--- config.mk ---
export PLATFORM = ihp-sg13g2
export DESIGN_NAME = xor_gate
export DESIGN_NICKNAME = d
export VERILOG_FILES = /design/src/rtl/xor_gate_pkg.sv /design/src/rtl/xor_gate_xor_cell.sv /design/src/rtl/xor_gate.sv
export SDC_FILE = /design/constraint.sdc
export NUM_CORES = 1
export LEC_CHECK = 0
export BUFFER_PORTS_ARGS = -buffer_cell sg13g2_buf_2
export CORE_AREA = 30 30 93 96
export DETAILED_ROUTE_END_ITERATION = 10
export DIE_AREA = 0 0 123 126
export GPL_TIMING_DRIVEN = 0
export HOLD_SLACK_MARGIN = 0.12
export MAX_ROUTING_LAYER = Metal4
export PLACE_DENSITY = 0.75
export SYNTH_ARGS = -nofsm -noshare
export SYNTH_HDL_FRONTEND = slang
export SYNTH_SLANG_ARGS = --single-unit
--- constraint.sdc ---
create_clock -name clk -period 1.57 [get_ports clk]
set_clock_uncertainty 0.2 [all_clocks]
set_input_delay 0.2355 -clock clk [delete_from_list [all_inputs] [get_ports clk]]
set_output_delay 0.2355 -clock clk [all_outputs]
set_load 0.05 [all_outputs]
--- src/rtl/xor_gate_pkg.sv ---
// xor_gate shared constants and helpers.
// Counter width default and saturating increment.
package xor_gate_pkg;

  localparam int CNT_W_DEF = 16;

  function automatic logic [31:0] sat_inc(
    input logic [31:0] v,
    input logic [31:0] max,
    input logic        inc
  );
    if (inc && (v != max))
      return v + 32'd1;
    return v;
  endfunction

endpackage

--- src/rtl/xor_gate_xor_cell.sv ---
// Two-input combinational XOR cell.
// X/Z on either operand propagates as X.
module xor_cell (
  input  logic a_i,
  input  logic b_i,
  output logic y_o
);

  assign y_o = a_i ^ b_i;

endmodule

--- src/rtl/xor_gate.sv ---
// XOR gate with registered copy, edge pulses,
// running parity and saturating mismatch counter.
module xor_gate
  import xor_gate_pkg::*;
#(
  parameter int CNT_W = CNT_W_DEF
) (
  input  logic             clk,
  input  logic             rst_n,
  input  logic             a,
  input  logic             b,
  input  logic             en,
  input  logic             clr,
  output logic             y,
  output logic             y_q,
  output logic             y_rise,
  output logic             y_fall,
  output logic             parity,
  output logic [CNT_W-1:0] diff_cnt,
  output logic             cnt_sat
);

  localparam logic [CNT_W-1:0] CNT_MAX = '1;

  logic             yq_q,   yq_d;
  logic             rise_q, rise_d;
  logic             fall_q, fall_d;
  logic             par_q,  par_d;
  logic [CNT_W-1:0] cnt_q,  cnt_d;

  xor_cell u_cell (
    .a_i (a),
    .b_i (b),
    .y_o (y)
  );

  always_comb begin
    yq_d   = yq_q;
    rise_d = 1'b0;
    fall_d = 1'b0;
    par_d  = par_q;
    cnt_d  = cnt_q;
    // clear wins over enable and suppresses both pulses
    if (clr) begin
      yq_d  = 1'b0;
      par_d = 1'b0;
      cnt_d = '0;
    end else if (en) begin
      yq_d   = y;
      rise_d = ~yq_q & y;
      fall_d = yq_q & ~y;
      par_d  = par_q ^ y;
      cnt_d  = CNT_W'(sat_inc(32'(cnt_q),
                              32'(CNT_MAX), y));
    end
  end

  always_ff @(posedge clk or negedge rst_n) begin
    if (!rst_n) begin
      yq_q   <= 1'b0;
      rise_q <= 1'b0;
      fall_q <= 1'b0;
      par_q  <= 1'b0;
      cnt_q  <= '0;
    end else begin
      yq_q   <= yq_d;
      rise_q <= rise_d;
      fall_q <= fall_d;
      par_q  <= par_d;
      cnt_q  <= cnt_d;
    end
  end

  assign y_q      = yq_q;
  assign y_rise   = rise_q;
  assign y_fall   = fall_q;
  assign parity   = par_q;
  assign diff_cnt = cnt_q;
  assign cnt_sat  = (cnt_q == CNT_MAX);

endmodule

Yosys cells after proc, flatten, opt, wreduce, memory -nomap -nowiden. Index checks and enable logic that the tools add are counted.

Bitwise logic cells: 6. Multiplexer cells: 15. Reductions and logical operators: 4. Equality and inequality tests: 2. Add/subtract/negate cells: 1.

Operator list (count): $mux 16 (4); $add 16x1->16 const B (1); $eq 16x16->1 const B (1); $ne 16x16->1 const B (1); $mux 1 (11); $reduce_bool 2->1 (2); $and 1x1->1 (2); $not 1->1 (2); $reduce_and 2->1 (1); $xor 1x1->1 (2); $logic_and 1x1->1 (1).

Logic and storage cells: 33. Input bits: 6. Output and inout port bits: 22. Register bits after elaboration: 20.

Logic depth before layout (Yosys ltp). Gate-level depths: netlist of the first run.

Depth after elaboration: 8. Gate-level depth with buffers: 6.

Cells and area by module. From an unflattened synthesis of the first run, not the netlist that was laid out.

Cell total of the unflattened synthesis: 117. Area, all modules: 1974.1 µm².

Modules (own cells, without submodules): xor_gate (area each 1959.6 µm², cells an instance 116, times used 1); xor_cell (area each 14.5 µm², cells an instance 1, times used 1).

Worst setup path before layout of the first run. OpenSTA, ideal clock, no wires.

Kind: register to output. From: reg cnt_q[3], in the netlist diff_cnt[3]. To: out cnt_sat. Arrival: 1279 ps. Slack: -144 ps. Data required time: 1135 ps. Stages on the path, launching flop included: 4. Path buffers: 0. Cells stage by stage: dfrbpq_1 > nand4_1 > nor4_2 > and2_1.

Cells in the longest elaborated chain, start to end: 1.

Ends and longest elaborated chain: start: declaration (line xor_gate.sv:29) `logic [CNT_W-1:0] cnt_q, cnt_d;`; start signal: assignment (line xor_gate.sv:70) `cnt_q <= cnt_d;`; $eq 16x16->1 (line xor_gate.sv:79) `assign cnt_sat = (cnt_q == CNT_MAX);`; end: declaration (line xor_gate.sv:20) `output logic cnt_sat`.

No other way between the ends.

Worst setup path after layout of the first run.
From: reg cnt_q[5], in the netlist diff_cnt[5]. To: out cnt_sat.

Same word-level chain as after synthesis.

==> flow_metrics.env, run 1 <==
export IMPL_drt_antenna_violating_nets=0
export IMPL_grt_pass1_vias=1014
export IMPL_fp_dieArea_mm2=0.01550
export IMPL_drv_fanout=0
export IMPL_drv_slew=0
export IMPL_ir_drop_uv=2542
export IMPL_cts_tree="done"
export IMPL_rr_worst_depth=7
export IMPL_synth_area_leaders="dfrbpq_1, nor3_1, nor2_1, mux2_1, a21oi_1"
export IMPL_cpMaxStageDelayCell="dfrbpq_2"
export IMPL_fillers=227
export IMPL_antenna_found_initial=0
export IMPL_clkSlewWorstSetupHoldPaths_ns=0.07
export IMPL_synth_most_common_cell="dfrbpq_1"
export IMPL_p_seq_share_pct=72.0
export IMPL_clock_latency_ns=0.20
export IMPL_num_antenna_cells=0
export IMPL_drt_first_pass_iters=4
export IMPL_syn_num_nets=122
export IMPL_cp_top_family="simple AND/OR/NAND/NOR gates"
export IMPL_wl_per_cell_um=26.28
export IMPL_hold_path_class="reg -> reg"
export IMPL_fmax_mhz=651.5
export IMPL_p_int_uw=803.5
export IMPL_yosysWarningCount=1
export IMPL_dp_cells=148
export IMPL_yosys_top_cells_count="dfrbpq_1, nor2_1, nor3_1"
export IMPL_synth_distinct_cells=23
export IMPL_clockBufferDepth=2
export IMPL_worst_path_stages=5
export IMPL_yosysTopAreaCellShare_pct=51.53
export IMPL_routed_via_count=1048
export IMPL_seq_area_um2=999.7
export IMPL_hold_depth=2
export IMPL_regToRegStartpoint="diff_cnt[5]"
export IMPL_place_ws_ns=-0.06074
export IMPL_crit_path_max_incr_delay_ns=0.21
export IMPL_layoutNonFillerInstCount=169
export IMPL_holdWs_ns=0.1253
export IMPL_remaining_drc_errors=0
export IMPL_vias_per_cell=6.201
export IMPL_overflow=0
export IMPL_power_density_mw_per_mm2=402.4
export IMPL_hold_viol=0
export IMPL_crit_fanout=4
export IMPL_cts_buffers=5
export IMPL_num_rows=17
export IMPL_syn_area_mm2=0.001901
export IMPL_rsz0062_at_grt="yes"
export IMPL_synth_top_flop_cell="dfrbpq_1"
export IMPL_synth_seq_cells=20
export IMPL_cp_num_buf_inv=2
export IMPL_wl_mm=4.442
export IMPL_htree_levels=2
export IMPL_grt_pass1_wl_mm=6.696
export IMPL_total_leakage_power_uw=0.1094
export IMPL_crit_path_end="cnt_sat"
export IMPL_setup_worst_path_start="diff_cnt[5]"
export IMPL_globalplace_congestion=0.6023
export IMPL_avgSynthCellArea_um2=16.39
export IMPL_critPathRequiredTime_ns=1.13
export IMPL_clkPwrFrac_pct=20.3
export IMPL_reg2reg_slack_ns=0.11
export IMPL_dp_hpwl_mm=3.247
export IMPL_maxCapViolCount=0
export IMPL_combPwrFrac_pct=7.7
export IMPL_synth_yosys_seq_area_share_pct=51.53
export IMPL_cp_start_kind="register"
export IMPL_synth_area_leader_cell="dfrbpq_1"
export IMPL_cts_sinks=20
export IMPL_crit_path_end_kind="primary output"
export IMPL_reg2reg_to="diff_cnt[6]"
export IMPL_ctsRootBufferMaster="buf_2"
export IMPL_path_cells="nand4_1, nor4_2, buf_2, and2_2, buf_8"
export IMPL_final_nets=174
export IMPL_die_y_um=126
export IMPL_syn_to_final_growth_pct=27.19
export IMPL_fin_crit_sh_pct=97.77
export IMPL_core_mm2=0.004010
export IMPL_fin_ws_ns=0.03503
export IMPL_synth_cells=116
export IMPL_setup_violations=0
export IMPL_fin_crit_ns=1.535
export IMPL_die_w_um=123
export IMPL_initial_core_util_pct=47.42
export IMPL_num_io_pins=28
export IMPL_worstSetupPathType="reg -> out"
export IMPL_final_util_pct=60.32
export IMPL_p_sw_uw=169.7
export IMPL_grt_max_degree=9
export IMPL_status="completed"
export IMPL_switching_share_pct=17.44
export IMPL_worstPathArrival_ns=1.10
export IMPL_multi_input_area_um2=849.1
export IMPL_grt_use_total_pct=5.594
export IMPL_drive_gt1_share_pct=29.59
export IMPL_drtIter0Drc=97
export IMPL_tap_cells=0
export IMPL_port_buffers=26
export IMPL_slew_headroom_pct=89.53
export IMPL_tightest_slew_ns=0.2626
[layout by cell type, fill, tap and decap left out, drive strengths merged, types with 2 or more instances in the layout]
master       instances
a21oi                7
and2                 3
and3                 2
buf                 53
dfrbpq              20
dlygate4sd3          4
inv                  8
mux2                 5
nand2                6
nand2b               2
nand3                4
nand4                4
nor2                16
nor2b                6
nor3                14
nor4                 5
o21ai                4
or4                  2
xnor2                2
[state kept, by name (all words and copies together) (netlist names)]
signal / cells
diff_cnt: 16
parity: 1
y_fall: 1
y_q: 1
y_rise: 1
[cells by family (layout without fill, tap and decap cells)]
family,Yosys count,count (layout),synth area share [%]
AOI/OAI and AO/OA,12,12,6.011
xor gates and xnor gates,2,2,1.527
DFF,20,20,51.53
buffers and inverters,12,65,3.912
muxes,5,5,4.771
and+or+nand+nor,65,65,32.25
[stage by stage]
stage          instance area (um^2)  TNS [ns]  power (uW)
6_report                       2419         0       973.3
5_1_grt                        2419  -0.03697        1006
2_1_floorplan                  1925         0       752.3
3_3_place_gp                   2161   -0.1318       778.1
4_1_cts                        2373         0       980.6
3_5_place_dp                   2205  -0.08449       783.1
[power by group through the flow]
stage	Combinational [uW]	Clock, uW	Sequential, uW
finish	74.9	197	701
global route	80.1	226	699
CTS	74.4	206	700
detailed placement	69.7	0	713
global placement	64.9	0	713
floorplan	23.6	0	729
[worst min path at each step]
stage                   end          from
4_1_cts        diff_cnt[15]  diff_cnt[15]
3_3_place_gp         y_rise           y_q
6_report       diff_cnt[15]  diff_cnt[15]
2_1_floorplan        y_fall            en
5_1_grt         diff_cnt[1]            en
3_5_place_dp         y_rise           y_q
[worst reg2reg max path, delay by kind of cell, from the launching register on]
| kind | cells | stage delay (ns) |
|---|---|---|
| mux | 1 | 0.14 |
| simple gates | 3 | 0.45 |
| buf+inv | 3 | 0.34 |
| flops | 1 | 0.21 |
[per-layer routing]
layer   global-route usage [%]  routed length [um]
Metal3                   5.020                1636
Metal4                       0                 175
Metal2                   11.95                2630
Metal5                       -                   0
[layout make-up]
class	instances	area share, %
flip-flops and latches	20	41.34
clock buffers	8	2.776
inverters	8	1.875
repair buffers	45	17.63
multi-input cells	84	35.11
plain buffers	4	1.275
[timing repair]
| item | 4_1_cts | 5_1_grt |
|---|---|---|
| pin swaps | 3 | 3 |
| setup buffers | 4 | 5 |
| hold buffers | 4 | 0 |
| gates resized for setup | 2 | 1 |
| endpoints found under the hold margin | 4 | 0 |
| setup endpoints to repair | 1 | 1 |
Note: power is estimated with default switching activity, not from simulation.
==> inputs of run 2 (changes only) <==
Settings changed: CORE_AREA 30 30 93 96 to default, CORE_MARGIN from default to 30, CORE_UTILIZATION from default to 48, DIE_AREA 0 0 123 126 to default, PLACE_DENSITY 0.75 to 0.77.
Clock period 1.57 ns to 1.25 ns, I/O delays scaled along.
==> flow_metrics.env, run 2 (same netlist as run 1, synthesis figures left out) <==
export IMPL_wl_metal3_mm=2.317
export IMPL_routed_via_count=1228
export IMPL_cp_start_kind="register"
export IMPL_fin_crit_sh_pct=119.8
export IMPL_final_nets=201
export IMPL_die_w_um=122.9
export IMPL_num_rows=16
export IMPL_worstHoldStart="y_q"
export IMPL_grt_pass1_vias=1122
export IMPL_postPlaceCellArea_mm2=0.002224
export IMPL_path_cells="nand3_1, nor4_2, buf_2, and2_2, buf_8"
export IMPL_drive_gt1_share_pct=36.41
export IMPL_drtIter0Drc=68
export IMPL_fin_ws_ns=-0.2469
export IMPL_grt_use_total_pct=6.228
export IMPL_ir_drop_uv=4005
export IMPL_cp_num_buf_inv=2
export IMPL_num_io_pins=28
export IMPL_cp_top_family="simple AND/OR/NAND/NOR gates"
export IMPL_power_density_mw_per_mm2=439.8
export IMPL_die_y_um=122.9
export IMPL_total_leakage_power_uw=0.08407
export IMPL_wl_metal4_um=472
export IMPL_drt_first_pass_iters=4
export IMPL_design_area_mm2=0.002783
export IMPL_setup_worst_path_start="diff_cnt[13]"
export IMPL_largest_reg_flops=16
export IMPL_setup_violations=17
export IMPL_dp_hpwl_mm=3.251
export IMPL_fin_tns_setup_ns=-2.207
export IMPL_drv_slew=0
export IMPL_cpMaxStageDelayCell="dfrbpq_2"
export IMPL_port_buffers=26
export IMPL_final_cell_mix="buf_1, buf_2, nor2_1, dfrbpq_2, nor3_1"
export IMPL_wl_metal2_mm=2.895
export IMPL_drv_fanout=0
export IMPL_cts_tree="done"
export IMPL_status="finished, violations left"
export IMPL_drt_antenna_violating_nets=0
export IMPL_maxCapViolCount=0
export IMPL_regToRegStartpoint="diff_cnt[3]"
export IMPL_fmax_mhz=668.0
export IMPL_num_antenna_cells=0
export IMPL_worstPathArrival_ns=1.11
export IMPL_clock_latency_ns=0.20
export IMPL_wl_per_cell_um=29.15
export IMPL_clockBufferDepth=2
export IMPL_htree_levels=2
export IMPL_fillers=154
export IMPL_hold_path_class="reg -> reg"
export IMPL_remaining_drc_errors=0
export IMPL_mostFrequentLayoutCell="buf_1"
export IMPL_worstSetupPathType="reg -> out"
export IMPL_cts_sinks=20
export IMPL_grt_max_degree=9
export IMPL_critPathRequiredTime_ns=0.86
export IMPL_crit_path_end_kind="primary output"
export IMPL_tightest_slew_ns=0.3226
export IMPL_core_mm2=0.003774
export IMPL_fp_dieArea_mm2=0.01511
export IMPL_initial_core_util_pct=50.38
export IMPL_slew_headroom_pct=87.13
export IMPL_antenna_found_initial=0
export IMPL_clkSlewWorstSetupHoldPaths_ns=0.07
export IMPL_vias_per_cell=6.297
export IMPL_hold_viol=0
export IMPL_fin_crit_ns=1.497
export IMPL_failed_checks="negative setup slack"
export IMPL_ctsRootBufferMaster="buf_2"
export IMPL_cts_buffers=5
export IMPL_crit_path_max_incr_delay_ns=0.22
export IMPL_crit_fanout=4
export IMPL_overflow=0
export IMPL_wl_mm=5.685
export IMPL_syn_to_final_growth_pct=46.37
export IMPL_globalplace_congestion=0.6649
export IMPL_tap_cells=0
export IMPL_rsz0062_at_grt="yes"
export IMPL_grt_pass1_wl_mm=7.581
==> run 2: worst register-to-register path, stage delays in order (launching register included) <==
cell and delay, ns:
dfrbpq_2 0.20, nand4_1 0.17, buf_1 0.14, buf_8 0.09
or4_2 0.28, or4_1 0.17, o21ai_1 0.04
==> run 2: final cells by class <==
type                            instances  area (um^2)  share of cell area [%]
Multi-Input combinational cell         84        921.7                   33.12
Sequential cell                        20         1005                   36.11
Timing Repair Buffer                   72        711.2                   25.55
Clock buffer                            7        59.88                   2.151
Buffer                                  4        36.29                   1.304
Inverter                                8        48.99                   1.760
==> run 2: per-stage QoR <==
stage / cells / hold slack, ns / setup slack, ns / util (%) / power (uW)
after CTS: 185 / 0.1280 / -0.2081 / 69.18 / 1224
final: 195 / 0.1222 / -0.2469 / 73.75 / 1224
after global routing: 195 / 0.1281 / -0.3092 / 73.75 / 1251
after floorplan: 116 / 0.07186 / -0.2413 / - / 947.6
after detailed placement: 148 / 0.07697 / -0.3245 / 58.94 / 985.0
after global placement: 142 / 0.07461 / -0.3916 / 57.79 / 979.5
==> run 2: power breakdown <==
part | total, uW | switching (uW) | internal (uW)
Sequential | 881 | 5.19 | 875
Clock | 242 | 144 | 97.6
Combinational | 102 | 69.1 | 32.8
==> run 2: path summary, 6_finish.rpt <==
check,endpoint,slack [ns],cells after the start
max reg2reg,diff_cnt[12],-0.17,6
min,y_q,0.12,2
min in group asynchronous,diff_cnt[4],0.14,2
max,cnt_sat,-0.25,5
max in group asynchronous,diff_cnt[11],0.40,3
min reg2reg,y_q,0.12,2
==> run 2: metal layers <==
layer / vias to the layer above / GRT usage (%) / share of wire, %
Metal5: - / - / 0
Metal4: 0 / 0.2681 / 8.3
Metal3: 60 / 6.737 / 41
Metal2: 589 / 11.53 / 51
Metal1: 579 / - / -
==> run 2: what timing repair did <==
item,in CTS,in global routing
hold buffers,6,0
setup endpoints to repair,17,18
resized for setup,9,16
hold endpoints to repair,12,0
pin swaps,9,12
setup buffers,26,14
==> inputs of run 3 (changes only) <==
Settings changed: CELL_PAD_IN_SITES_DETAIL_PLACEMENT from default to 1, CELL_PAD_IN_SITES_GLOBAL_PLACEMENT from default to 1, CORE_UTILIZATION 48 to 37, PLACE_DENSITY 0.77 to default, PLACE_DENSITY_LB_ADDON from default to 0.1, SLEW_MARGIN from default to 20.
==> flow_metrics.env, run 3 (same netlist as run 1, synthesis figures left out) <==
export IMPL_num_io_pins=28
export IMPL_fin_crit_sh_pct=120.9
export IMPL_tap_cells=0
export IMPL_switching_share_pct=16.79
export IMPL_cts_tree="done"
export IMPL_p_seq_share_pct=68.5
export IMPL_final_nets=190
export IMPL_vias_per_cell=5.668
export IMPL_power_density_mw_per_mm2=481.9
export IMPL_cpMaxStageDelayCell="nand4_1"
export IMPL_drive_gt1_share_pct=38.59
export IMPL_wl_metal2_mm=2.858
export IMPL_total_leakage_power_uw=0.1302
export IMPL_grt_pass1_vias=1087
export IMPL_wl_metal4_um=99
export IMPL_ir_drop_uv=5755
export IMPL_wl_metal3_mm=2.083
export IMPL_crit_path_max_incr_delay_ns=0.21
export IMPL_clkSlewWorstSetupHoldPaths_ns=0.05
export IMPL_initial_core_util_pct=39.34
export IMPL_status="finished, violations left"
export IMPL_fp_dieArea_mm2=0.01734
export IMPL_critPathRequiredTime_ns=0.86
export IMPL_final_cell_mix="buf_2, buf_1, nor2_1, dfrbpq_2, nor3_1"
export IMPL_setup_violations=16
export IMPL_clkPwrFrac_pct=23.9
export IMPL_failed_checks="negative setup slack"
export IMPL_worstPathArrival_ns=1.12
export IMPL_place_ws_ns=-0.3860
export IMPL_clockBufferDepth=2
export IMPL_num_antenna_cells=0
export IMPL_drt_antenna_violating_nets=0
export IMPL_routed_via_count=1043
export IMPL_p_int_uw=1078
export IMPL_drt_first_pass_iters=4
export IMPL_combPwrFrac_pct=7.6
export IMPL_hold_viol=0
export IMPL_htree_levels=2
export IMPL_port_buffers=26
export IMPL_largest_reg_flops=16
export IMPL_drv_fanout=0
export IMPL_overflow=0
export IMPL_drtIter0Drc=61
export IMPL_final_util_pct=55.63
export IMPL_fmax_mhz=661.5
export IMPL_cp_top_family="simple AND/OR/NAND/NOR gates"
export IMPL_drv_slew=0
export IMPL_core_mm2=0.004834
export IMPL_fin_tns_setup_ns=-1.864
export IMPL_mostFrequentLayoutCell="buf_2"
export IMPL_ctsRootBufferMaster="buf_4"
export IMPL_worstSetupPathType="reg -> out"
export IMPL_grt_max_degree=9
export IMPL_cp_start_kind="register"
export IMPL_rsz0062_at_grt="yes"
export IMPL_cts_buffers=5
export IMPL_cp_num_buf_inv=2
export IMPL_hold_path_class="in -> reg"
export IMPL_globalplace_congestion=0.6123
export IMPL_dp_hpwl_mm=3.502
export IMPL_tightest_slew_ns=0.3201
export IMPL_p_sw_uw=217.5
export IMPL_path_cells="nand4_1, nor4_2, buf_4, and2_2, buf_8"
export IMPL_die_y_um=131.7
export IMPL_syn_to_final_growth_pct=41.41
export IMPL_grt_pass1_wl_mm=7.538
export IMPL_antenna_found_initial=0
export IMPL_die_w_um=131.7
export IMPL_grt_use_total_pct=5.476
export IMPL_crit_path_end_kind="primary output"
export IMPL_clock_latency_ns=0.19
export IMPL_remaining_drc_errors=0
export IMPL_slew_headroom_pct=87.23
export IMPL_wl_per_cell_um=27.39
export IMPL_num_rows=18
export IMPL_crit_fanout=2
export IMPL_maxCapViolCount=0
export IMPL_cts_sinks=20
export IMPL_fin_crit_ns=1.512
export IMPL_wl_mm=5.040
export IMPL_fin_ws_ns=-0.2618
run 3: layer usage:
metal	vias to the layer above	part of all wire [%]	GRT usage (%)
Metal1	559	-	-
Metal2	466	57	10.21
Metal3	18	41	6.051
Metal5	-	0	-
Metal4	0	2.0	0
run 3: layout make-up:
cell class | count | area (um^2)
Buffer | 4 | 36.29
Clock buffer | 7 | 87.09
Timing Repair Buffer | 61 | 582.4
Multi-Input combinational cell | 84 | 929.0
Fill cell | 346 | 2145
Inverter | 8 | 48.99
Sequential cell | 20 | 1005
run 3: tightest hold or removal path, cell delays in order:
cell and delay [ns]:
buf_2 0.07, nand3_1 0.07, a21oi_2 0.04, nor3_2 0.08
run 3: what timing repair did:
action,CTS,global route
endpoints found under the setup margin,17,16
hold buffers,5,0
gates resized for setup,7,16
pin swaps,6,10
setup buffers,18,7
endpoints found under the hold margin,4,0
gates cloned,0,0
run 3: worst paths after layout:
kind                                   from           end  slack [ns]  cells after the start
worst min register to register       parity        parity        0.14                      2
min in group asynchronous             rst_n           y_q        0.16                      2
worst min-delay path                     en   diff_cnt[0]        0.13                      4
max in group asynchronous             rst_n  diff_cnt[13]        0.39                      3
worst max-delay path            diff_cnt[7]       cnt_sat       -0.26                      5
worst max register to register  diff_cnt[7]  diff_cnt[14]       -0.19                      6
run 3: metrics by stage:
step | hold slack [ns] | power, uW | instances | instance area [um^2]
after floorplan | 0.07186 | 947.6 | 116 | 1945
after global placement | 0.07615 | 981.0 | 142 | 2181
after detailed placement | 0.09130 | 987.0 | 148 | 2224
after CTS | 0.1273 | 1304 | 177 | 2564
after global routing | 0.1521 | 1344 | 184 | 2689
final | 0.1308 | 1296 | 184 | 2689
run 3: power groups by stage:
stage / clock network [uW] / logic, uW / registers [uW]
final: 310 / 98.3 / 887
after global routing: 350 / 107 / 887
after global placement: 0 / 83.6 / 897
after CTS: 319 / 98.3 / 887
after detailed placement: 0 / 88.8 / 898
after floorplan: 0 / 30.8 / 917
